**src/rtl/imem_loader.sv**
```systemverilog
// Byte-serial boot loader: framed stream -> big-endian 32-bit words written to instruction memory.
// Holds the core in reset until the frame's XOR checksum verifies.
module imem_loader #(
  parameter int unsigned ADDR_W     = 4,
  parameter logic [7:0]  START_BYTE = 8'hA5
) (
  input  logic              clk,
  input  logic              rst,
  input  logic [7:0]        rx_data,
  input  logic              rx_valid,
  output logic              rx_ready,
  output logic              imem_we,
  output logic [ADDR_W-1:0] imem_addr,
  output logic [31:0]       imem_wdata,
  output logic              cpu_hold,
  output logic              done,
  output logic              error
);

  localparam logic [2:0] S_IDLE  = 3'd0;
  localparam logic [2:0] S_COUNT = 3'd1;
  localparam logic [2:0] S_DATA  = 3'd2;
  localparam logic [2:0] S_WRITE = 3'd3;
  localparam logic [2:0] S_CHECK = 3'd4;
  localparam logic [2:0] S_DONE  = 3'd5;
  localparam logic [2:0] S_ERROR = 3'd6;

  localparam int unsigned DEPTH = 1 << ADDR_W;

  logic [2:0]        state_q, state_d;
  logic [7:0]        n_q, n_d;
  logic [7:0]        words_q, words_d;
  logic [7:0]        csum_q, csum_d;
  logic [1:0]        byte_idx_q, byte_idx_d;
  logic [ADDR_W-1:0] addr_q, addr_d;
  logic [31:0]       wdata_q, wdata_d;
  logic              hold_q, hold_d;
  logic              done_q, done_d;
  logic              error_q, error_d;
  logic              accept;
  logic              count_ok;
  logic              is_start;

  assign rx_ready   = (state_q != S_WRITE);
  assign accept     = rx_valid && rx_ready;
  assign is_start   = (rx_data == START_BYTE);
  assign count_ok   = (rx_data != 8'd0) && ({24'd0, rx_data} <= DEPTH);
  assign imem_we    = (state_q == S_WRITE);
  assign imem_addr  = addr_q;
  assign imem_wdata = wdata_q;
  assign cpu_hold   = hold_q;
  assign done       = done_q;
  assign error      = error_q;

  always_comb begin
    state_d    = state_q;
    n_d        = n_q;
    words_d    = words_q;
    csum_d     = csum_q;
    byte_idx_d = byte_idx_q;
    addr_d     = addr_q;
    wdata_d    = wdata_q;
    hold_d     = hold_q;
    done_d     = done_q;
    error_d    = error_q;
    case (state_q)
      S_IDLE: begin
        if (accept && is_start) state_d = S_COUNT;
      end
      S_COUNT: begin
        if (accept) begin
          if (count_ok) begin
            n_d        = rx_data;
            words_d    = 8'd0;
            csum_d     = 8'd0;
            byte_idx_d = 2'd0;
            addr_d     = '0;
            state_d    = S_DATA;
          end else begin
            state_d = S_ERROR;
            error_d = 1'b1;
            hold_d  = 1'b1;
            done_d  = 1'b0;
          end
        end
      end
      S_DATA: begin
        if (accept) begin
          wdata_d    = {wdata_q[23:0], rx_data};
          csum_d     = csum_q ^ rx_data;
          byte_idx_d = byte_idx_q + 2'd1;
          if (byte_idx_q == 2'd3) state_d = S_WRITE;
        end
      end
      S_WRITE: begin
        addr_d  = addr_q + 1'b1;
        words_d = words_q + 8'd1;
        state_d = (words_q + 8'd1 == n_q) ? S_CHECK : S_DATA;
      end
      S_CHECK: begin
        if (accept) begin
          if (rx_data == csum_q) begin
            state_d = S_DONE;
            done_d  = 1'b1;
            hold_d  = 1'b0;
            error_d = 1'b0;
          end else begin
            state_d = S_ERROR;
            error_d = 1'b1;
            hold_d  = 1'b1;
            done_d  = 1'b0;
          end
        end
      end
      S_DONE, S_ERROR: begin
        // A new frame re-asserts the core hold so a reload restarts the processor.
        if (accept && is_start) begin
          state_d = S_COUNT;
          hold_d  = 1'b1;
          done_d  = 1'b0;
          error_d = 1'b0;
        end
      end
      default: state_d = S_IDLE;
    endcase
  end

  always_ff @(posedge clk or posedge rst) begin
    if (rst) begin
      state_q    <= S_IDLE;
      n_q        <= 8'd0;
      words_q    <= 8'd0;
      csum_q     <= 8'd0;
      byte_idx_q <= 2'd0;
      addr_q     <= '0;
      wdata_q    <= 32'd0;
      hold_q     <= 1'b1;
      done_q     <= 1'b0;
      error_q    <= 1'b0;
    end else begin
      state_q    <= state_d;
      n_q        <= n_d;
      words_q    <= words_d;
      csum_q     <= csum_d;
      byte_idx_q <= byte_idx_d;
      addr_q     <= addr_d;
      wdata_q    <= wdata_d;
      hold_q     <= hold_d;
      done_q     <= done_d;
      error_q    <= error_d;
    end
  end

endmodule

```
**config.mk**
```make
export PLATFORM = asap7
export DESIGN_NAME = imem_loader
export DESIGN_NICKNAME = d
export VERILOG_FILES = /design/src/rtl/imem_loader.sv
export SDC_FILE = /design/constraint.sdc
export NUM_CORES = 1
export LEC_CHECK = 0
export ABC_AREA = 1
export BUFFER_PORTS_ARGS = -buffer_cell BUFx2_ASAP7_75t_R
export CORE_MARGIN = 1
export CORE_UTILIZATION = 37
export CORNER = BC
export CTS_CLUSTER_SIZE = 28
export DETAILED_ROUTE_END_ITERATION = 8
export PLACE_DENSITY = 0.53
export SLEW_MARGIN = 15
export SYNTH_ARGS = -nofsm -noshare
export SYNTH_HDL_FRONTEND = slang
export SYNTH_SLANG_ARGS = --single-unit
```
**constraint.sdc**
```tcl
# times in ps, capacitances in fF
create_clock -name clk -period 300 [get_ports clk]
set_input_delay 60 -clock clk [delete_from_list [all_inputs] [get_ports clk]]
set_output_delay 60 -clock clk [all_outputs]
set_load 3 [all_outputs]
```
# Word level (Yosys, flattened, before mapping)
# Index checks and enable logic that the tools add are counted.
[op_classes]
eq_ne = 19
addsub = 3
bitwise_logic = 1
n_reduce_logical = 16
mux = 34
n_lt_le_gt_ge = 1
[ops]
columns = ["operator", "n"]
rows = [
  ["8-bit case mux with 2 select lines", 2],
  ["8-bit two-way mux", 3],
  ["3-bit two-way mux", 7],
  ["8-bit equality test", 2],
  ["3-bit case mux with 5 select lines", 1],
  ["2-bit inequality test (second input constant)", 7],
  ["1-bit two-way mux", 10],
  ["5-bit AND reduction", 2],
  ["3-bit equality test (second input constant)", 3],
  ["1-bit case mux with 3 select lines", 3],
  ["8-bit by 1-bit adder with 8-bit output (second input constant)", 1],
  ["8-bit equality test (second input constant)", 1],
  ["8-bit by 5-bit less-or-equal comparator with 1-bit output (second input constant)", 1],
  ["2-bit two-way mux", 4],
  ["4-bit two-way mux", 2],
  ["4-bit case mux with 2 select lines", 1],
  ["8-bit nonzero test", 1],
  ["8-bit XOR", 1],
  ["3-bit by 2-bit equality test with 1-bit output (second input constant)", 2],
  ["3-bit AND reduction", 2],
  ["4-bit by 1-bit adder with 4-bit output (second input constant)", 1],
  ["2-bit case mux with 2 select lines", 1],
  ["4-bit AND reduction", 1],
  ["2-bit nonzero test", 2],
  ["11 further kinds", 13],
]
[totals]
out_inout_bits = 41
reg_bits = 68
elab_cells = 84
inputBits = 11

# Longest topological paths before layout
# Gate-level depths: netlist of the first run.
[depth]
ltp_word = 5
ltp_mapped = 12

# Worst setup path before layout of the first run
# OpenSTA, ideal clock, no wires.
[synth_path]
kind = "input -> register"
from = "input rx_data[1]"
to = "register words_q[4]"
required_time_ps = 284.5
arrival_time_ps = 196.5
setup_time_ps = 15.5
path_stages = 11
setup_slack_ps = 88.0
path_cell_list = "NOR2x2 -> AND3x1 -> INVx2 -> OAI21x1 -> INVx2 -> NAND2x2 -> INVx6 -> NAND2x2 -> NAND2x2 -> BUFx12f -> OAI21x1"
[synth_between]
elab_chain_len = 4
elab_cells_between_ends = 5
classes_between = "1 x order compare; 1 x eq/ne; 3 x reduce/logical"
[synth_lines]
columns = ["element", "line_no", "source"]
rows = [
  ["start: declaration", "9", "input logic [7:0] rx_data,"],
  ["8-bit by 5-bit less-or-equal comparator with 1-bit output or 8-bit nonzero test (tied branches)", "47", "assign count_ok = (rx_data != 8'd0) && ({24'd0, rx_data} <= DEPTH);"],
  ["1-bit logical AND *", "47", ""],
  ["2-bit inequality test (no source line) *", "n/a", ""],
  ["3-bit AND reduction (no source line) *", "n/a", ""],
  ["end signal: assignment", "143", "words_q <= words_d;"],
  ["end: declaration", "32", "logic [7:0] words_q, words_d;"],
]
# Every way passes the cells marked *; elsewhere a longest branch is shown, timed or not.
# A chain may end at the register's enable or synchronous reset.

# Worst setup path after layout of the first run
[layout_path]
from = "register state_q[1]"
to = "output imem_we"
[layout_between]
elab_chain_len = 1
[layout_lines]
columns = ["element", "line_no", "source"]
rows = [
  ["start: declaration", "30", "logic [2:0] state_q, state_d;"],
  ["start signal: assignment", "141", "state_q <= state_d;"],
  ["3-bit by 2-bit equality test with 1-bit output", "48", "assign imem_we = (state_q == S_WRITE);"],
  ["end: declaration", "12", "output logic imem_we,"],
]
# No other way between the ends.

==> qor.yml, run 1 <==
power:
  leakage_nw: 29.8
  p_per_area_nw_per_um2: 30200
  peakVddDrop_mv: 4.72
  p_total_w: 0.00197
cts:
  ctsResizeCount: 0
  tritoncts: "done"
  clk_latency_ps: 46
  cts_setup_buffers: 0
  clk_pin_slew_ps: 16
  cts_root_buffer: "BUFx4"
  clock_sinks: 68
  clockBufferDepth: 2
  htreeDepth: 3
  postCtsHoldBufs: 0
  cts-buffers-inserted: 9
timing:
  layout_setup_ws_ps: 55.8
  fin_setup_tns_ps: 0
  slew_violations: 0
  worst_pin_slew_ps: 103
  skew_ps: 2.51
  grt_setup_unrepaired: "no"
  period_share_pct: 81.4
  finalCriticalPeriod_ps: 244
  fmax_mhz: 4100
  relSlewSlack_pct: 67.7
  setup_viol: 0
  hold_violations: 0
route:
  ant_nets: 0
  drt_iter0_markers: 56
  post_drt_wl_per_cell_um: 1.63
  firstDrtPassIters: 3
  via_per_inst: 5.83
  wl_um: 992
  vias: 3542
  drc: 0
place:
  io_buffers: 51
  place_ws_ps: 56.3
  dp_hpwl_um: 733
  gp_congestion: 0.510
setup_path:
  cp_num_buf_inv: 2
  critPathSlowestCell: "DFFASRHQNx1"
  critical_path_arrival_ps: 184
  path_max_fanout: 7
  endpoint_kind: "primary output"
  required_ps: 240
  slowest_delay_ps: 61
  cp_cell_sequence: "NOR2x2 -> NAND2x2 -> INVx1 -> BUFx2"
  worst_setup_path_start_kind: "flop"
  critical_path.top_delay_family: "flip-flops"
  critPathKind: "flop to primary output"
yosys:
  yosys.area.top_type_share_pct: 47.0
  synth_seq_cells: 68
  yosysUniqueCellTypes: 32
  synth_cells: 394
  syn_area_um2: 54.8
  synthTopCellsByArea: "DFFASRHQNx1 47%, NOR2x1 7.5%, AO21x1 7.2%, OAI21x1 6.8%, INVx1 6.5%"
  synth_area_leader_cell: "DFFASRHQNx1"
  yosysWarningCount: 1
  synth_seq_area_share_pct: 47.0
  avgSynthCellArea_um2: 0.139
global_route:
  grt_pass1_wl_um: 1630
  grt_max_degree: 48
  overflow: 0
  grt_pass1_vias: 3344
  grt_usage_pct: 6.48
die:
  start_util_pct: 38.1
  core_um2: 144
  ioPinCount: 52
  dieWidth_um: 14.2
  die_y_um: 14.2
  rows: 44
  die-area_um2: 201
cells_and_area:
  fin_nets: 527
  multi_input_area_um2: 24.0
  diodes: 0
  drive_above_1_share_pct: 22.7
  post-route-util_pct: 45.4
  seq_area_um2: 25.8
  n_fill_cell: 758
  syn_to_final_growth_pct: 19.1
worst_hold_path:
  min_path_type: "input pin to async pin"
run:
  max_cap_violations: 0
run_status:
  status: "finished clean"
[final cells by class]
class / count / share of cell area, %
well taps: 88 / 3.93
clock inverters: 3 / 0.357
multi-input cells: 225 / 36.7
repair buffers: 55 / 6.50
inverters: 89 / 6.23
flip-flops and latches: 68 / 39.5
clock buffers: 12 / 2.23
tie cells: 68 / 4.56
[power breakdown]
group,internal [W],switching [W],total [W]
Clock,0.000126,0.000124,0.000250
Combinational,0.000460,0.000564,0.00102
Sequential,0.000549,0.000147,0.000696
Total,0.00113,0.000836,0.00197
[kinds of logic after synthesis]
| group | Yosys count | synth area share, % |
|---|---|---|
| AO/OA/AOI/OAI | 99 | 19.1 |
| buffers and inverters | 100 | 9.26 |
| AND/OR/NAND/NOR | 107 | 18.9 |
| XOR/XNOR | 19 | 5.56 |
| flip-flops | 68 | 47.0 |
| other | 1 | 0.0798 |
[metrics by stage]
stage                     area (um^2)  hold WS (ps)  instances
after floorplan                  57.7          38.3        461
after global placement           63.6          40.4        593
after detailed placement         63.6          40.2        593
after CTS                        65.3          27.1        608
after global routing             65.3          24.3        608
final                            65.3          26.3        608
[cell usage after synthesis]
master / number
AND2x2: 4
AND3x1: 4
AND3x2: 1
AND4x1: 3
AO21x1: 45
AO221x1: 1
AO22x1: 8
AO31x2: 1
AOI21x1: 9
BUFx12f: 1
BUFx2: 8
BUFx3: 2
DFFASRHQNx1: 68
INVx1: 82
INVx2: 6
INVx6: 1
NAND2x1: 29
NAND2x2: 6
NAND3x1: 3
NOR2x1: 47
NOR2x2: 3
NOR3x1: 2
OA211x2: 1
OA21x2: 2
OAI21x1: 32
OR2x2: 1
OR3x1: 1
OR3x2: 1
OR5x1: 2
TIEHIx1: 1
XNOR2x2: 1
XOR2x2: 18
[state kept, by name (all words and copies together) (netlist names)]
name / count
imem_wdata: 32
csum_q: 8
n_q: 8
words_q: 8
imem_addr: 4
state_q: 3
byte_idx_q: 2
cpu_hold: 1
done: 1
error: 1
[per-layer routing]
layer	vias up	GRT usage, %	wire, um
M1	1394	-	-
M2	1984	15.7	436
M3	128	11.7	447
M4	36	2.20	73
M5	0	2.33	34
M6	0	0	0
M7	-	0	0
[cells in the final DEF, fill, tap and decap left out, drive strengths merged, types with 5 or more instances in the layout]
| master | instances |
|---|---|
| BUF | 67 |
| TIEHI | 68 |
| OAI21 | 32 |
| NOR2 | 50 |
| AO21 | 45 |
| XOR2 | 18 |
| NAND2 | 35 |
| AO22 | 8 |
| INV | 92 |
| AOI21 | 9 |
| AND3 | 5 |
| DFFASRHQN | 68 |
[final timing paths]
| kind | to | slack [ps] | cells after the start | from |
|---|---|---|---|---|
| worst min register to register | n_q[5] | 40 | 1 | n_q[5] |
| max in group asynchronous | imem_wdata[25] | 205 | 3 | rst |
| min in group clk | n_q[0] | 29 | 3 | rx_data[0] |
| worst max register to register | imem_wdata[31] | 67 | 5 | state_q[0] |
| worst min-delay path | imem_addr[1] | 26 | 2 | rst |
| worst max-delay path | imem_we | 56 | 4 | state_q[1] |
Power figures use the tool's default switching activity.
==> inputs of run 2 (changes only) <==
--- a/config.mk
+++ b/config.mk
@@ -12,7 +12,7 @@
 export CORNER = BC
 export CTS_CLUSTER_SIZE = 28
 export DETAILED_ROUTE_END_ITERATION = 8
-export PLACE_DENSITY = 0.53
+export PLACE_DENSITY = 0.55
 export SLEW_MARGIN = 15
 export SYNTH_ARGS = -nofsm -noshare
 export SYNTH_HDL_FRONTEND = slang
==> constraint.sdc (replaced) <==
# times in ps, capacitances in fF
create_clock -name clk -period 195 [get_ports clk]
set_input_delay 39 -clock clk [delete_from_list [all_inputs] [get_ports clk]]
set_output_delay 39 -clock clk [all_outputs]
set_load 3 [all_outputs]
==> run 2 against run 1 <==
The run now ends with setup timing unresolved. Worst hold slack got worse by 22 ps. Clock skew rose by 1.5 ps. First-iteration DRC count is 88% higher. Count of clock-buffer cells in the layout shrank 1. Global-route usage rose by 0.26 points. Routed wire length up 3.5%.
==> qor.yml, run 2 (synthesized netlist as in run 1, its figures left out) <==
setup_path:
  required_ps: 227
  worst_setup_path_start_kind: "flop"
  critical_path_arrival_ps: 234
  path_max_fanout: 3
  critPathKind: "flop to flop"
  endpoint_kind: "flop"
cts:
  clockBufferDepth: 2
  cts-buffers-inserted: 9
  clk_latency_ps: 48
  clock_sinks: 68
  tritoncts: "done"
  postCtsHoldBufs: 0
  htreeDepth: 3
  clk_pin_slew_ps: 16
  cts_root_buffer: "BUFx4"
power:
  leakage_nw: 35.9
  p_per_area_nw_per_um2: 46300
  peakVddDrop_mv: 9.25
  p_total_w: 0.00330
die:
  rows: 44
  core_um2: 144
  ioPinCount: 52
  start_util_pct: 38.1
  dieWidth_um: 14.2
  die-area_um2: 201
  die_y_um: 14.2
timing:
  worst_pin_slew_ps: 89.8
  relSlewSlack_pct: 71.9
  grt_setup_unrepaired: "yes"
  fmax_mhz: 4960
  setup_viol: 7
  finalCriticalPeriod_ps: 202
  layout_setup_ws_ps: -6.71
  slew_violations: 0
  hold_ws_ps: 4.43
  hold_violations: 0
  period_share_pct: 103
  skew_ps: 3.99
route:
  firstDrtPassIters: 3
  drt_iter0_markers: 105
  vias: 3761
  drc: 0
  post_drt_wl_per_cell_um: 1.55
  ant_nets: 0
  wl_um: 1030
  via_per_inst: 5.66
cells_and_area:
  fin_nets: 583
  final_cells: 664
  final_cell_mix: "75 x INVx1, 68 x DFFASRHQNx1, 68 x TIEHIx1"
  largest_register_ffs: 32
  multi_input_area_um2: 24.8
  syn_to_final_growth_pct: 30.0
  n_fill_cell: 773
  drive_above_1_share_pct: 33.0
  seq_area_um2: 25.8
  final_common_cell: "INVx1"
  diodes: 0
place:
  dp.cells: 635
  io_buffers: 51
  dp_hpwl_um: 775
  gp_congestion: 0.560
run_status:
  status: "finished, violations left"
  violations: "setup timing"
global_route:
  grt_max_degree: 25
  grt_pass1_vias: 3674
  grt_pass1_wl_um: 1700
  overflow: 0
  grt_usage_pct: 6.74
run:
  max_cap_violations: 0
worst_hold_path:
  min_path_type: "input pin to async pin"
run 2: cell types whose count changed in the layout (fill, tap and decap cells not counted), moves of 2 or more:
| cell | before | now |
|---|---|---|
| BUFx6f | 3 | 10 |
| NAND2x1 | 29 | 24 |
| INVx1 | 81 | 75 |
| INVx2 | 7 | 11 |
| NAND2x2 | 6 | 11 |
| BUFx3 | 1 | 50 |
| BUFx12 | 2 | 0 |
| AND3x1 | 4 | 2 |
| AND3x4 | 0 | 2 |
| AO21x2 | 0 | 2 |
| INVx4 | 1 | 3 |
run 2: cell type report:
type                       instances  share of cell area, %
inverter                          89                   5.90
tap                               88                   3.60
timing repair buffer             110                   13.3
clock buffer                      11                   1.49
clock inverter                     4                  0.450
tie                               68                   4.18
sequential                        68                   36.2
multi-input combinational        226                   34.9
run 2: per-layer routing:
layer,wire (um),share of wire (%),GRT usage [%]
M2,419,41,14.9
M7,0,0,0
M6,0,0,0
M5,25,2.4,1.70
M4,88,8.6,3.14
M3,494,48,13.3
run 2: power by group:
part	leakage (nW)	internal, W	switching, W
registers	7.73	0.000844	0.000190
logic	27.1	0.000945	0.000992
clock network	1.00	0.000134	0.000190
run 2: what timing repair did:
item                                   4_1_cts  5_1_grt
setup endpoints to repair                    5        9
endpoints found under the hold margin        0        0
resized for setup                           14        2
setup buffers                               10        3
pin swaps                                   12        4
gates cloned                                 0        1
run 2: worst max-delay path: stages (launching register included):
cell and delay [ps]:
DFFASRHQNx1 45, BUFx3 19, BUFx3 15, AND2x4 16, NAND2x2 10, INVx2 7
NAND2x1 9, OA211x2 24, NAND2x2 8, AO21x2 23, OAI21x1 10
run 2: worst paths after layout:
check / depth (start not counted) / startpoint / slack (ps) / end
hold / removal: 2 / rst / 4 / imem_wdata[27]
setup / recovery: 10 / state_q[0] / -7 / cpu_hold
min in group clk: 2 / rx_data[5] / 7 / imem_wdata[5]
hold reg to reg: 1 / imem_addr[2] / 41 / imem_addr[2]
setup reg to reg: 10 / state_q[0] / -7 / cpu_hold
max in group asynchronous: 3 / rst / 128 / imem_wdata[2]
run 2: stage by stage:
stage | instance area [um^2] | TNS (ps) | setup WS, ps | utilization, %
after floorplan | 58.2 | -98.8 | -9.30 | -
after global placement | 68.0 | -16.8 | -1.93 | 47.3
after detailed placement | 68.0 | -36.0 | -3.32 | 47.3
after CTS | 70.8 | -34.9 | -7.40 | 49.2
after global routing | 71.2 | -71.5 | -12.7 | 49.6
final | 71.2 | -31.3 | -6.71 | 49.6
==> inputs of run 3 (changes only) <==
--- a/config.mk
+++ b/config.mk
@@ -6,13 +6,13 @@
 export NUM_CORES = 1
 export LEC_CHECK = 0
 export ABC_AREA = 1
-export BUFFER_PORTS_ARGS = -buffer_cell BUFx2_ASAP7_75t_R
 export CORE_MARGIN = 1
-export CORE_UTILIZATION = 37
+export CORE_UTILIZATION = 23
 export CORNER = BC
 export CTS_CLUSTER_SIZE = 28
 export DETAILED_ROUTE_END_ITERATION = 8
-export PLACE_DENSITY = 0.55
+export DONT_BUFFER_PORTS = 1
+export PLACE_DENSITY = 0.36
 export SLEW_MARGIN = 15
 export SYNTH_ARGS = -nofsm -noshare
 export SYNTH_HDL_FRONTEND = slang
==> run 3 against run 2 <==
The flow still finishes with violations (setup timing). Sequential cell count is the same. Non-clock buffer count shrank 50. Design area shrank 3.9%. Via count shrank 7.1%. Critical path type is now flop to primary output.
==> qor.yml, run 3 (synthesized netlist as in run 1, its figures left out) <==
die:
  start_util_pct: 23.5
  die-area_um2: 304
  ioPinCount: 52
  core_um2: 233
  dieWidth_um: 17.4
  rows: 56
  die_y_um: 17.4
setup_path:
  worst_setup_path_start_kind: "flop"
  r2r-start: "state_q[1]"
  ff2ff_setup_slack_ps: -7
  critical_path_arrival_ps: 164
  endpoint_kind: "primary output"
  critPathKind: "flop to primary output"
  path_max_fanout: 4
  required_ps: 156
  crit_end: "imem_we"
  r2r_cells: 10
  timing.rr.end: "byte_idx_q[1]"
  cp-startpoint: "state_q[0]"
route:
  drt_iter0_markers: 66
  drc: 0
  post_drt_wl_per_cell_um: 1.82
  firstDrtPassIters: 3
  wl_um: 1160
  via_per_inst: 5.46
  ant_nets: 0
  vias: 3494
power:
  p_clk_share_pct: 12.5
  seqPwrFrac_pct: 32.7
  p_total_w: 0.00316
  p_sw_share_pct: 42.3
  p_sw_w: 0.00134
  combPwrFrac_pct: 54.8
  p_per_area_nw_per_um2: 46100
  peakVddDrop_mv: 7.50
  leakage_nw: 33.8
  intPower_w: 0.00182
cells_and_area:
  seq_area_um2: 25.8
  diodes: 0
  multi_input_area_um2: 24.8
  final_common_cell: "INVx1"
  final_cell_mix: "75 x INVx1, 68 x DFFASRHQNx1, 68 x TIEHIx1"
  fin_nets: 534
  largest_register_ffs: 32
  syn_to_final_growth_pct: 24.9
  final_cells: 640
  post-route-util_pct: 29.4
  n_fill_cell: 1107
  drive_above_1_share_pct: 26.9
global_route:
  grt_pass1_vias: 3464
  grt_usage_pct: 4.88
  grt_max_degree: 37
  overflow: 0
  grt_pass1_wl_um: 1850
worst_hold_path:
  min_path_type: "input pin to flop"
cts:
  cts_root_buffer: "BUFx4"
  clk_pin_slew_ps: 18
  tritoncts: "done"
  htreeDepth: 3
  clockBufferDepth: 2
  cts-buffers-inserted: 9
  clk_latency_ps: 47
  clock_sinks: 68
timing:
  fmax_mhz: 4920
  grt_setup_unrepaired: "yes"
  hold_violations: 0
  setup_viol: 29
  period_share_pct: 104
  layout_setup_ws_ps: -8.26
  finalCriticalPeriod_ps: 203
  relSlewSlack_pct: 72.0
  worst_pin_slew_ps: 89.7
  skew_ps: 3.78
  slew_violations: 0
  fin_setup_tns_ps: -89.6
place:
  place_ws_ps: 0.402
  gp_congestion: 0.535
  dp_hpwl_um: 841
  dp.cells: 598
  io_buffers: 0
run:
  max_cap_violations: 0
run_status:
  violations: "setup timing"
  status: "finished, violations left"
-- run 3: critical path, stage by stage, from the launching register on --
cell and delay [ps]:
DFFASRHQNx1 45, BUFx3 18, NOR2x2 9, NAND2x2 9, BUFx6f 14, INVx4 5, BUFx6f 14
-- run 3: per-layer routing --
| metal | vias up | GRT usage, % | wire length (um) |
|---|---|---|---|
| M7 | - | 0 | 0 |
| M6 | 0 | 0 | 0 |
| M5 | 0 | 1.51 | 43 |
| M4 | 34 | 1.96 | 71 |
| M3 | 91 | 9.03 | 525 |
| M2 | 1957 | 11.5 | 522 |
| M1 | 1412 | - | - |
-- run 3: cell type report --
cell class                 instances  area share (%)
tie                               68            4.35
inverter                          89            6.14
multi-input combinational        227            36.3
clock inverter                     4           0.533
tap                              112            4.77
clock buffer                      12            2.05
sequential                        68            37.7
timing repair buffer              60            8.20
-- run 3: power by group through the flow --
stage	clock [W]	sequential, W	combinational [W]
4_1_cts	0.000411	0.00104	0.00173
3_3_place_gp	0	0.00105	0.00164
3_5_place_dp	0	0.00105	0.00164
5_1_grt	0.000423	0.00105	0.00183
2_1_floorplan	0	0.00106	0.00137
6_report	0.000395	0.00103	0.00173
-- run 3: how the worst min path moves through the flow --
| stage | startpoint | end | slack [ps] | depth (start not counted) |
|---|---|---|---|---|
| 2_1_floorplan | n_q[5] | n_q[5] | 38 | 1 |
| 3_3_place_gp | rst | words_q[3] | 35 | 1 |
| 3_5_place_dp | rst | words_q[3] | 35 | 1 |
| 4_1_cts | rx_data[7] | imem_wdata[7] | 1 | 2 |
| 5_1_grt | rx_data[7] | imem_wdata[7] | 0.9 | 2 |
| 6_report | rx_data[1] | n_q[1] | 3 | 3 |
-- run 3: timing repair --
action / 4_1_cts / 5_1_grt
pin swaps: 5 / 7
setup endpoints to repair: 8 / 27
hold buffers: 11 / 0
gates cloned: 1 / 1
setup buffers: 8 / 5
resized for setup: 13 / 7
hold endpoints to repair: 22 / 0
-- run 3: through the flow --
stage | instance area, um^2 | hold slack (ps)
after floorplan | 58.2 | 38.3
after global placement | 63.9 | 35.1
after detailed placement | 63.9 | 35.0
after CTS | 67.6 | 1.21
after global routing | 68.4 | 0.940
final | 68.4 | 3.38
